==> config.mk <==
export PLATFORM = asap7
export DESIGN_NAME = shift_arbiter_flat
export DESIGN_NICKNAME = d
export VERILOG_FILES = /design/src/rtl/shift_arbiter_if.sv /design/src/rtl/shift_arbiter.sv /design/src/flat_wrapper.sv
export SDC_FILE = /design/constraint.sdc
export NUM_CORES = 1
export LEC_CHECK = 0
export ABC_AREA = 0
export BUFFER_PORTS_ARGS = -buffer_cell BUFx2_ASAP7_75t_R
export CORE_AREA = 1 1 12.7 12.9
export CORNER = TC
export CTS_CLUSTER_DIAMETER = 5
export DETAILED_ROUTE_END_ITERATION = 12
export DIE_AREA = 0 0 13.7 13.9
export GPL_TIMING_DRIVEN = 0
export PLACE_DENSITY_LB_ADDON = 0.3
export SETUP_SLACK_MARGIN = 15.0
export SYNTH_ARGS = -nofsm -noshare
export SYNTH_HDL_FRONTEND = slang
export SYNTH_SLANG_ARGS = --single-unit
==> constraint.sdc <==
# times in ps, capacitances in fF
create_clock -name clock -period 420 [get_ports clock]
set_input_delay 42 -clock clock [delete_from_list [all_inputs] [get_ports clock]]
set_output_delay 42 -clock clock [all_outputs]
set_load 5 [all_outputs]
==> src/rtl/shift_arbiter_if.sv <==
// Bundle of requester, result and counter signals for shift_arbiter.
// master: requesters and result consumer side; slave: the arbiter itself.
interface shift_arbiter_if;
  logic        a_valid;
  logic [31:0] a_data;
  logic [4:0]  a_amt;
  logic        a_ready;
  logic        b_valid;
  logic [31:0] b_data;
  logic [4:0]  b_amt;
  logic        b_ready;
  logic        out_valid;
  logic [31:0] out_data;
  logic        out_id;
  logic        out_ready;
  logic [7:0]  grant_cnt_a;
  logic [7:0]  grant_cnt_b;

  modport master (
    output a_valid, a_data, a_amt, b_valid, b_data, b_amt, out_ready,
    input  a_ready, b_ready, out_valid, out_data, out_id, grant_cnt_a, grant_cnt_b
  );

  modport slave (
    input  a_valid, a_data, a_amt, b_valid, b_data, b_amt, out_ready,
    output a_ready, b_ready, out_valid, out_data, out_id, grant_cnt_a, grant_cnt_b
  );
endinterface

==> src/rtl/shift_arbiter.sv <==
// Two-requester arbiter in front of one shared 32-bit logical right shifter.
// Results land in a single output register; a new grant may replace a result
// in the same cycle it is consumed, giving one result per cycle.
module shift_arbiter (
  input logic             clock,
  input logic             reset,
  shift_arbiter_if.slave  bus
);

  logic        out_valid_q, out_valid_d;
  logic [31:0] out_data_q, out_data_d;
  logic        out_id_q, out_id_d;
  logic        prio_q, prio_d;
  logic [7:0]  cnt_a_q, cnt_a_d;
  logic [7:0]  cnt_b_q, cnt_b_d;

  logic        can_accept;
  logic        grant_a;
  logic        grant_b;
  logic [31:0] sel_data;
  logic [4:0]  sel_amt;
  logic [31:0] shifted;

  // Arbitration: readies are suppressed during reset and while a held result is stalled.
  always_comb begin
    can_accept = reset & (~out_valid_q | bus.out_ready);
    grant_a    = can_accept & bus.a_valid & (~bus.b_valid | ~prio_q);
    grant_b    = can_accept & bus.b_valid & (~bus.a_valid | prio_q);
    sel_data   = grant_b ? bus.b_data : bus.a_data;
    sel_amt    = grant_b ? bus.b_amt : bus.a_amt;
  end

  // Shared log-stage barrel shifter, zero fill.
  always_comb begin
    shifted = sel_data;
    for (int i = 0; i < 5; i++) begin
      if (sel_amt[i]) shifted = shifted >> (1 << i);
    end
  end

  // Next-state: load on grant, drain on consume, otherwise hold.
  always_comb begin
    out_valid_d = out_valid_q;
    out_data_d  = out_data_q;
    out_id_d    = out_id_q;
    prio_d      = prio_q;
    cnt_a_d     = cnt_a_q;
    cnt_b_d     = cnt_b_q;
    if (grant_a || grant_b) begin
      out_valid_d = 1'b1;
      out_data_d  = shifted;
      out_id_d    = grant_b;
      prio_d      = ~grant_b;
      if (grant_a) cnt_a_d = cnt_a_q + 8'd1;
      if (grant_b) cnt_b_d = cnt_b_q + 8'd1;
    end else if (out_valid_q && bus.out_ready) begin
      out_valid_d = 1'b0;
    end
  end

  // State registers with synchronous active-low reset.
  always_ff @(posedge clock) begin
    if (!reset) begin
      out_valid_q <= 1'b0;
      out_data_q  <= 32'd0;
      out_id_q    <= 1'b0;
      prio_q      <= 1'b0;
      cnt_a_q     <= 8'd0;
      cnt_b_q     <= 8'd0;
    end else begin
      out_valid_q <= out_valid_d;
      out_data_q  <= out_data_d;
      out_id_q    <= out_id_d;
      prio_q      <= prio_d;
      cnt_a_q     <= cnt_a_d;
      cnt_b_q     <= cnt_b_d;
    end
  end

  assign bus.a_ready     = grant_a;
  assign bus.b_ready     = grant_b;
  assign bus.out_valid   = out_valid_q;
  assign bus.out_data    = out_data_q;
  assign bus.out_id      = out_id_q;
  assign bus.grant_cnt_a = cnt_a_q;
  assign bus.grant_cnt_b = cnt_b_q;

endmodule

==> src/flat_wrapper.sv <==
// flat-port wrapper written by rule: the top's interface ports become plain ports
module shift_arbiter_flat 
  (clock, reset, bus_a_valid, bus_a_data, bus_a_amt, bus_b_valid, bus_b_data, bus_b_amt, bus_out_ready, bus_a_ready, bus_b_ready, bus_out_valid, bus_out_data, bus_out_id, bus_grant_cnt_a, bus_grant_cnt_b);
  shift_arbiter_if bus_i ();
  input logic clock;
  input logic reset;
  input wire logic [$bits(bus_i.a_valid)-1:0] bus_a_valid;
  input wire logic [$bits(bus_i.a_data)-1:0] bus_a_data;
  input wire logic [$bits(bus_i.a_amt)-1:0] bus_a_amt;
  input wire logic [$bits(bus_i.b_valid)-1:0] bus_b_valid;
  input wire logic [$bits(bus_i.b_data)-1:0] bus_b_data;
  input wire logic [$bits(bus_i.b_amt)-1:0] bus_b_amt;
  input wire logic [$bits(bus_i.out_ready)-1:0] bus_out_ready;
  output wire logic [$bits(bus_i.a_ready)-1:0] bus_a_ready;
  output wire logic [$bits(bus_i.b_ready)-1:0] bus_b_ready;
  output wire logic [$bits(bus_i.out_valid)-1:0] bus_out_valid;
  output wire logic [$bits(bus_i.out_data)-1:0] bus_out_data;
  output wire logic [$bits(bus_i.out_id)-1:0] bus_out_id;
  output wire logic [$bits(bus_i.grant_cnt_a)-1:0] bus_grant_cnt_a;
  output wire logic [$bits(bus_i.grant_cnt_b)-1:0] bus_grant_cnt_b;
  assign bus_i.a_valid = bus_a_valid;
  assign bus_i.a_data = bus_a_data;
  assign bus_i.a_amt = bus_a_amt;
  assign bus_i.b_valid = bus_b_valid;
  assign bus_i.b_data = bus_b_data;
  assign bus_i.b_amt = bus_b_amt;
  assign bus_i.out_ready = bus_out_ready;
  assign bus_a_ready = bus_i.a_ready;
  assign bus_b_ready = bus_i.b_ready;
  assign bus_out_valid = bus_i.out_valid;
  assign bus_out_data = bus_i.out_data;
  assign bus_out_id = bus_i.out_id;
  assign bus_grant_cnt_a = bus_i.grant_cnt_a;
  assign bus_grant_cnt_b = bus_i.grant_cnt_b;
  shift_arbiter u_core (.clock(clock), .reset(reset), .bus(bus_i));
endmodule
==> flow_summary_export.csv, run 1 <==
group,metric,value,unit
run_status,status,"finished clean",
floorplan,die-height,13.9,um
cts,cts_tree,"built",
sta,grt_setup_unrepaired,"no",
routing,vias,7090,
power,cellLeakagePower,0.0764,uW
final_layout,fin_nets,905,
cts,numCtsBuffers,5,
cts,clkTransAtPathRegs,30,ps
routing,first_pass_iters,4,
flow_run,drv_cap,0,
routing,ant_nets,0,
power,p_per_area,5590,nW/um2
yosys,synth_area,75.0,um2
yosys,synth.distinct_cells,38,
global_routing,gr-usage-all-layers,12.5,%
yosys,syn_inst,691,
placement,dp_hpwl,1690,um
hold_path,hold_class,"input port to flop",
cts,cts.sinks,51,
yosys,ys_ff_latch,51,
cts,htreeDepth,2,
critical_path,path_max_fanout,10,
yosys,syn_avg_cell_area,0.109,um2
sta,skew,4.73,ps
critical_path,crit_type,"flop to flop",
final_layout,syn_to_final_growth,17.6,%
sta,period_share,94.8,%
yosys,synth_warnings,1,
global_routing,grt_max_degree,16,
routing,first_iter_violations,157,
critical_path,cp-start-kind,"flop",
sta,worstMarginPinSlew,86.0,ps
floorplan,initial_utilization,55.4,%
yosys,syn_nets,770,
sta,finalCriticalPeriod,398,ps
yosys,yosysTopAreaCellShare,19.8,%
yosys,yosys_most_used_dff,"DFFHQNx1",
sta,slew_viol_final,0,
floorplan,row_count,43,
routing,finalWirelength,1990,um
cts,cts_root_buf,"BUFx4",
sta,relSlewSlack,73.1,%
floorplan,io_pins,131,
routing,drt-wirelength-per-cell,2.18,um
sta,finalSetupTns,0,ps
global_routing,grt_pass1_wl,3140,um
global_routing,gr-total-overflow,0,
yosys,synthTopCellsByArea,"DFFHQNx1, AND2x2, AO21x1, OA211x2, NAND2x1",
sta,hold_violations,0,
cts,clock_latency,60,ps
global_routing,grt_pass1_vias,6479,
sta,holdWs,16.2,ps
sta,fmax,2510,MHz
cts,cts_max_path_buffers,2,
floorplan,die-area,190,um2
final_layout,diodes,0,
final_layout,final_layout_size_suffix_gt1_share,46.2,%
sta,setup_viol,0,
placement,portBuffers,127,
yosys,ys_seq_area_share,19.8,%
critical_path,required,468,ps
floorplan,core,135,um2
yosys,async_flop_share,0,%
yosys,yosys.area.top_type,"DFFHQNx1",
floorplan,die_w,13.7,um
routing,avgViaCountPerCell,7.77,
yosys,yosys-top-cells-count,"INVx1, AND2x2, AO21x1",
critical_path,end_kind,"flop",
placement,gp_congestion,0.637,
power,ir_drop,0.00283,V
critical_path,arrival,446,ps
yosys,post-synth-top-count-cell,"INVx1",
routing,drc_errors,0,
-- layout make-up --
class / count / area, um2
buffer: 54 / 4.49
clock buffer: 8 / 1.18
inverter: 78 / 3.44
sequential: 51 / 14.9
fill: 771 / 47.2
timing repair buffer: 128 / 9.35
multi-input combinational: 508 / 52.4
tap: 86 / 2.51
-- layer usage --
layer,GRT usage [%],vias up,wire [um]
M1,-,2729,-
M2,27.4,3654,669
M3,26.3,616,964
M4,3.14,89,280
M5,3.69,2,80
M6,0,0,0
M7,0,-,0
-- timing repair --
| item | 4_1_cts | 5_1_grt |
|---|---|---|
| setup buffers | 1 | 0 |
| hold buffers | 0 | 0 |
| setup endpoints to repair | 8 | 13 |
| gates resized for setup | 0 | 6 |
-- kinds of logic (layout without fill, tap and decap cells) --
family	Yosys count	in the layout	synth area share (%)
AO/OA/AOI/OAI	226	226	35.8
XOR/XNOR	3	3	0.641
buffers and inverters	132	268	10.4
flip-flops	51	51	19.8
AND/OR/NAND/NOR	279	279	33.3
-- critical path, stage by stage (launching register included) --
cell and delay, ps:
DFFHQNx1 62, AND2x4 32, OR3x1 31, BUFx3 27, BUFx4f 30, AO21x1 31, BUFx4f 30, OR3x1 31
OA211x2 37, AOI211x1 18, AO21x1 24, OA31x2 28
-- state kept, by name, indices dropped and copies added, names as in the netlist --
register / count
u_core.bus.grant_cnt_a: 8
u_core.bus.grant_cnt_b: 8
u_core.prio_q: 1
u_core.bus.out_valid: 1
u_core.bus.out_id: 1
u_core.bus.out_data: 32
-- worst paths after layout --
check | slack, ps | from | to | depth (start not counted)
worst max-delay path | 22 | u_core.prio_q | u_core.bus.out_data[1] | 11
worst min-delay path | 16 | bus_out_ready | u_core.bus.out_valid | 3
worst max register to register | 22 | u_core.prio_q | u_core.bus.out_data[1] | 11
worst min register to register | 67 | u_core.bus.out_data[22] | u_core.bus.out_data[22] | 2
-- power by group --
| group | total (uW) | leakage, uW | internal, uW | switching, uW |
|---|---|---|---|---|
| clock network | 101 | 0.00159 | 54.0 | 46.6 |
| logic | 233 | 0.0636 | 107 | 126 |
| registers | 160 | 0.0113 | 156 | 3.53 |
| total | 493 | 0.0764 | 317 | 176 |
-- stage by stage --
step	area [um2]	total power (uW)	instances	setup slack (ps)	util [%]
5_1_grt	88.2	506	913	14.8	65.1
2_1_floorplan	75.0	347	691	48.5	-
3_3_place_gp	86.8	393	904	12.5	64.1
6_report	88.2	493	913	21.7	65.1
4_1_cts	88.0	490	913	15.6	65.0
3_5_place_dp	86.8	396	904	9.65	64.1
-- cells in the final DEF, fill, tap and decap left out, drive strengths merged --
| cell type | instances |
|---|---|
| OA21 | 26 |
| OA31 | 4 |
| OA211 | 40 |
| AO33 | 1 |
| AOI211 | 11 |
| OA33 | 4 |
| NOR3 | 1 |
| INV | 78 |
| AO211 | 2 |
| NAND2 | 49 |
| OAI21 | 9 |
| OR2 | 33 |
| OR4 | 5 |
| AND4 | 8 |
| AND3 | 40 |
| AO31 | 4 |
| NOR2 | 20 |
| AOI221 | 1 |
| BUF | 190 |
| OAI22 | 8 |
| OR3 | 46 |
| DFFHQN | 51 |
| AO22 | 15 |
| AO32 | 23 |
| AO21 | 59 |
| AO221 | 6 |
| AND5 | 3 |
| AND2 | 70 |
| OR5 | 4 |
| XNOR2 | 3 |
| AOI21 | 13 |
No activity file was read; power rests on OpenSTA's default activity.
==> run 2: changes to the inputs <==
- CORE_AREA: 1 1 12.7 12.9 -> 1 1 17 17.2
- DIE_AREA: 0 0 13.7 13.9 -> 0 0 18 18.2
==> flow_summary_export.csv, run 2 (synthesis gave the netlist of run 1 again) <==
group,metric,value,unit
sta,finalSetupTns,0,ps
floorplan,die_w,18,um
cts,postCtsHoldBufs,0,
floorplan,row_count,59,
final_layout,syn_to_final_growth,18.9,%
critical_path,cp-start-kind,"flop",
final_layout,final_common_cell,"BUFx2",
sta,setup_viol,0,
cts,clkTransAtPathRegs,28,ps
global_routing,gr-usage-all-layers,8.29,%
global_routing,gr-total-overflow,0,
final_layout,largest_reg_flops,32,
final_layout,final_layout_size_suffix_gt1_share,46.2,%
routing,first_pass_iters,4,
routing,first_iter_violations,137,
sta,hold_violations,0,
hold_path,hold_class,"input port to flop",
critical_path,crit_buf_inv,3,
critical_path,cpPeakStageDelay,61,ps
sta,slew_viol_final,0,
global_routing,grt_pass1_vias,6099,
sta,finalCriticalPeriod,397,ps
critical_path,arrival,445,ps
routing,avgViaCountPerCell,7.40,
final_layout,diodes,0,
floorplan,core,254,um2
critical_path,crit_type,"flop to flop",
flow_run,drv_cap,0,
floorplan,io_pins,131,
global_routing,grt_pass1_wl,3430,um
sta,grt_setup_unrepaired,"yes",
final_layout,fin_nets,905,
routing,wl_m3,992,um
placement,gp_congestion,0.577,
critical_path,cp_top_family,"compound AO/OA/AOI/OAI gates",
final_layout,final_cell_mix,"BUFx2, INVx1, AND2x2, AO21x1, DFFHQNx1",
power,p_per_area,5600,nW/um2
critical_path,setup.worst_path.start,"u_core.prio_q",
critical_path,rr_startpoint,"u_core.prio_q",
critical_path,required,468,ps
cts,htreeDepth,2,
floorplan,initial_utilization,29.6,%
cts,clock_latency,59,ps
cts,numCtsBuffers,5,
critical_path,slowest_stage,"DFFHQNx1",
cts,cts.sinks,51,
cts,cts_tree,"built",
placement,dp_hpwl,1930,um
run_status,status,"finished clean",
global_routing,grt_max_degree,16,
sta,skew,3.22,ps
cts,cts_root_buf,"BUFx4",
sta,period_share,94.5,%
cts,cts_max_path_buffers,2,
final_layout,postLayoutCoreUtil,35.2,%
power,ir_drop,0.00451,V
final_layout,fin_cells,945,
floorplan,die-area,328,um2
routing,m2_length,980,um
critical_path,path_cells,"AND2x4 -> OR3x1 -> BUFx3 -> BUFx4f -> AO21x1 -> BUFx4f -> OR3x1 -> OA211x2 -> AOI211x1 -> AO21x1 -> OA31x2",
floorplan,die-height,18.2,um
critical_path,end_kind,"flop",
hold_path,holdCritStartpoint,"bus_out_ready",
power,cellLeakagePower,0.0766,uW
routing,vias,6994,
placement,placed_cells,936,
sta,fmax,2520,MHz
placement,portBuffers,127,
routing,drt-wirelength-per-cell,2.45,um
sta,worstMarginPinSlew,98.5,ps
routing,dr_wl_m4,257,um
routing,ant_nets,0,
routing,finalWirelength,2310,um
routing,drc_errors,0,
critical_path,path_max_fanout,10,
sta,relSlewSlack,69.2,%
-- run 2: cell count changes in the layout (fill, tap and decap cells not counted) --
cell / delta
BUFx4f: -2
BUFx10: +1
BUFx3: +1
-- run 2: metrics by stage --
stage                     setup WS, ps  hold slack [ps]  total power [uW]  cell area, um2
after global routing              8.82             12.8               515            89.2
after CTS                         18.7             12.7               500            89.1
after global placement            5.77             67.4               400            87.7
after detailed placement          5.05             68.0               400            87.7
final                             23.3             14.2               499            89.2
after floorplan                   48.5             59.0               347            75.0
-- run 2: area by class of cell --
type	count	area [um2]
Inverter	78	3.44
Buffer	54	4.51
Timing Repair Buffer	128	9.35
Fill cell	1357	165
Sequential cell	51	14.9
Clock buffer	8	1.22
Multi-Input combinational cell	508	52.4
Tap cell	118	3.44
-- run 2: power by group --
group	leakage (uW)	internal, uW	switching, uW
combinational	0.0636	107	129
clock	0.00169	57.6	46.3
sequential	0.0113	156	3.46
total	0.0766	321	179
-- run 2: per-layer routing --
| layer | track usage, % | share of wire (%) | vias to the layer above |
|---|---|---|---|
| M4 | 2.36 | 11 | 57 |
| M5 | 2.04 | 3.6 | 0 |
| M7 | 0 | 0 | - |
| M3 | 15.0 | 43 | 489 |
| M6 | 0 | 0 | 0 |
| M2 | 21.1 | 42 | 3719 |
| M1 | - | - | 2729 |
-- run 2: worst reg2reg max path, stage delays in order, from the launching register on --
cell and delay (ps):
DFFHQNx1 61, AND2x4 32, OR3x1 33, BUFx3 28, BUFx4f 32, AO21x1 33, BUFx4f 31, OR3x1 31
OA211x2 37, AOI211x1 16, AO21x1 24, OA31x2 28
-- run 2: final timing paths --
kind / slack [ps] / endpoint / cells past startpoint
hold / removal: 14 / u_core.bus.out_valid / 3
setup reg to reg: 23 / u_core.bus.out_data[1] / 11
hold reg to reg: 67 / u_core.bus.out_data[21] / 2
setup / recovery: 23 / u_core.bus.out_data[1] / 11
-- run 2: timing repair --
item / in CTS / in global routing
pin swaps: 0 / 1
resized for setup: 2 / 5
setup buffers: 1 / 0
setup endpoints to repair: 11 / 6
==> run 3: changes to the inputs <==
- BUFFER_PORTS_ARGS: -buffer_cell BUFx2_ASAP7_75t_R -> -buffer_cell BUFx4_ASAP7_75t_R
==> flow_summary_export.csv, run 3 (synthesis gave the netlist of run 1 again) <==
group,metric,value,unit
flow_run,drv_cap,0,
routing,first_pass_iters,4,
power,cellLeakagePower,0.0851,uW
sta,worstMarginPinSlew,97.1,ps
hold_path,hold_class,"input port to flop",
cts,numCtsBuffers,5,
global_routing,grt_pass1_wl,3460,um
sta,hold_violations,0,
critical_path,required,479,ps
routing,vias,7058,
routing,drt-wirelength-per-cell,2.47,um
hold_path,holdCritStartpoint,"bus_out_ready",
routing,avgViaCountPerCell,7.47,
final_layout,syn_to_final_growth,24.0,%
sta,skew,3.94,ps
routing,first_iter_violations,111,
placement,dp_slack,-0.601,ps
cts,cts.sinks,51,
final_layout,final_cell_mix,"BUFx4, INVx1, AND2x2, AO21x1, DFFHQNx1",
routing,ant_nets,0,
final_layout,final_area,93.0,um2
global_routing,gr-total-overflow,0,
final_layout,final_common_cell,"BUFx4",
power,ir_drop,0.00464,V
sta,slew_viol_final,0,
critical_path,rr_startpoint,"u_core.prio_q",
cts,cts_root_buf,"BUFx4",
floorplan,die-height,18.2,um
sta,fmax,2510,MHz
global_routing,grt_pass1_vias,6280,
final_layout,diodes,0,
critical_path,setup.worst_path.start,"u_core.prio_q",
critical_path,end_kind,"flop",
floorplan,core,254,um2
cts,clkTransAtPathRegs,28,ps
critical_path,crit_type,"flop to flop",
critical_path,path_max_fanout,10,
routing,wl_m3,1030,um
global_routing,grt_max_degree,16,
final_layout,final_layout_size_suffix_gt1_share,46.6,%
cts,cts_max_path_buffers,2,
floorplan,io_pins,131,
power,p_per_area,5400,nW/um2
cts,cts_tree,"built",
placement,place_area,91.4,um2
sta,relSlewSlack,69.6,%
sta,finalCriticalPeriod,398,ps
sta,grt_setup_unrepaired,"no",
routing,highest-signal-layer,"M5",
placement,dp_hpwl,1940,um
floorplan,die_w,18,um
cts,clock_latency,59,ps
power,p_total,502,uW
run_status,status,"finished clean",
floorplan,row_count,59,
floorplan,die-area,328,um2
placement,portBuffers,127,
critical_path,cp-start-kind,"flop",
final_layout,largest_reg_flops,32,
sta,fin_ws,21.9,ps
sta,setup_viol,0,
sta,holdWs,18.9,ps
cts,htreeDepth,2,
floorplan,initial_utilization,29.6,%
global_routing,gr-usage-all-layers,8.37,%
final_layout,fin_nets,906,
cts,postCtsHoldBufs,0,
routing,m2_length,997,um
routing,drc_errors,0,
sta,period_share,94.8,%
routing,dr_wl_m4,228,um
routing,finalWirelength,2330,um
placement,gp_congestion,0.584,
critical_path,arrival,457,ps
-- run 3: routing by layer --
metal / up-vias / GRT usage [%]
M2: 3852 / 21.1
M4: 58 / 2.12
M5: 0 / 1.94
M3: 418 / 15.7
M1: 2730 / -
M6: 0 / 0
M7: - / 0
-- run 3: report_power, final --
group	internal, uW	switching (uW)	total [uW]
Sequential	156	3.46	160
Clock	46.4	46.6	93.0
Combinational	120	130	250
Total	322	180	502
-- run 3: layout make-up --
class,instances,area [um2]
timing repair buffer,129,13.1
sequential,51,14.9
inverter,78,3.44
fill,1328,161
clock inverter,1,0.0729
tap,118,3.44
multi-input combinational,508,52.5
clock buffer,6,0.948
buffer,54,4.58
-- run 3: through the flow --
stage / utilization, % / TNS, ps / std cells
6_report: 36.7 / 0 / 945
5_1_grt: 36.7 / 0 / 945
4_1_cts: 36.5 / 0 / 944
3_5_place_dp: 36.0 / -0.601 / 936
3_3_place_gp: 36.0 / 0 / 936
2_1_floorplan: - / 0 / 691
-- run 3: what timing repair did --
action	in CTS	in global routing
endpoints found under the setup margin	14	14
setup buffers	1	1
gates resized for setup	1	12
pin swaps	0	1
-- run 3: final timing paths --
kind | slack, ps | to | depth (start not counted)
min reg2reg | 67 | u_core.bus.out_data[21] | 2
max | 22 | u_core.bus.out_data[7] | 10
min | 19 | u_core.bus.out_valid | 3
max reg2reg | 22 | u_core.bus.out_data[7] | 10
-- run 3: critical path: stages (launching register included) --
cell      delay, ps
DFFHQNx1         61
BUFx3            26
NAND2x1          46
AND4x1           52
AOI21x1          16
BUFx3            30
AND3x1           31
OR2x2            32
AO32x1           37
AO32x1           33
OR3x1            29
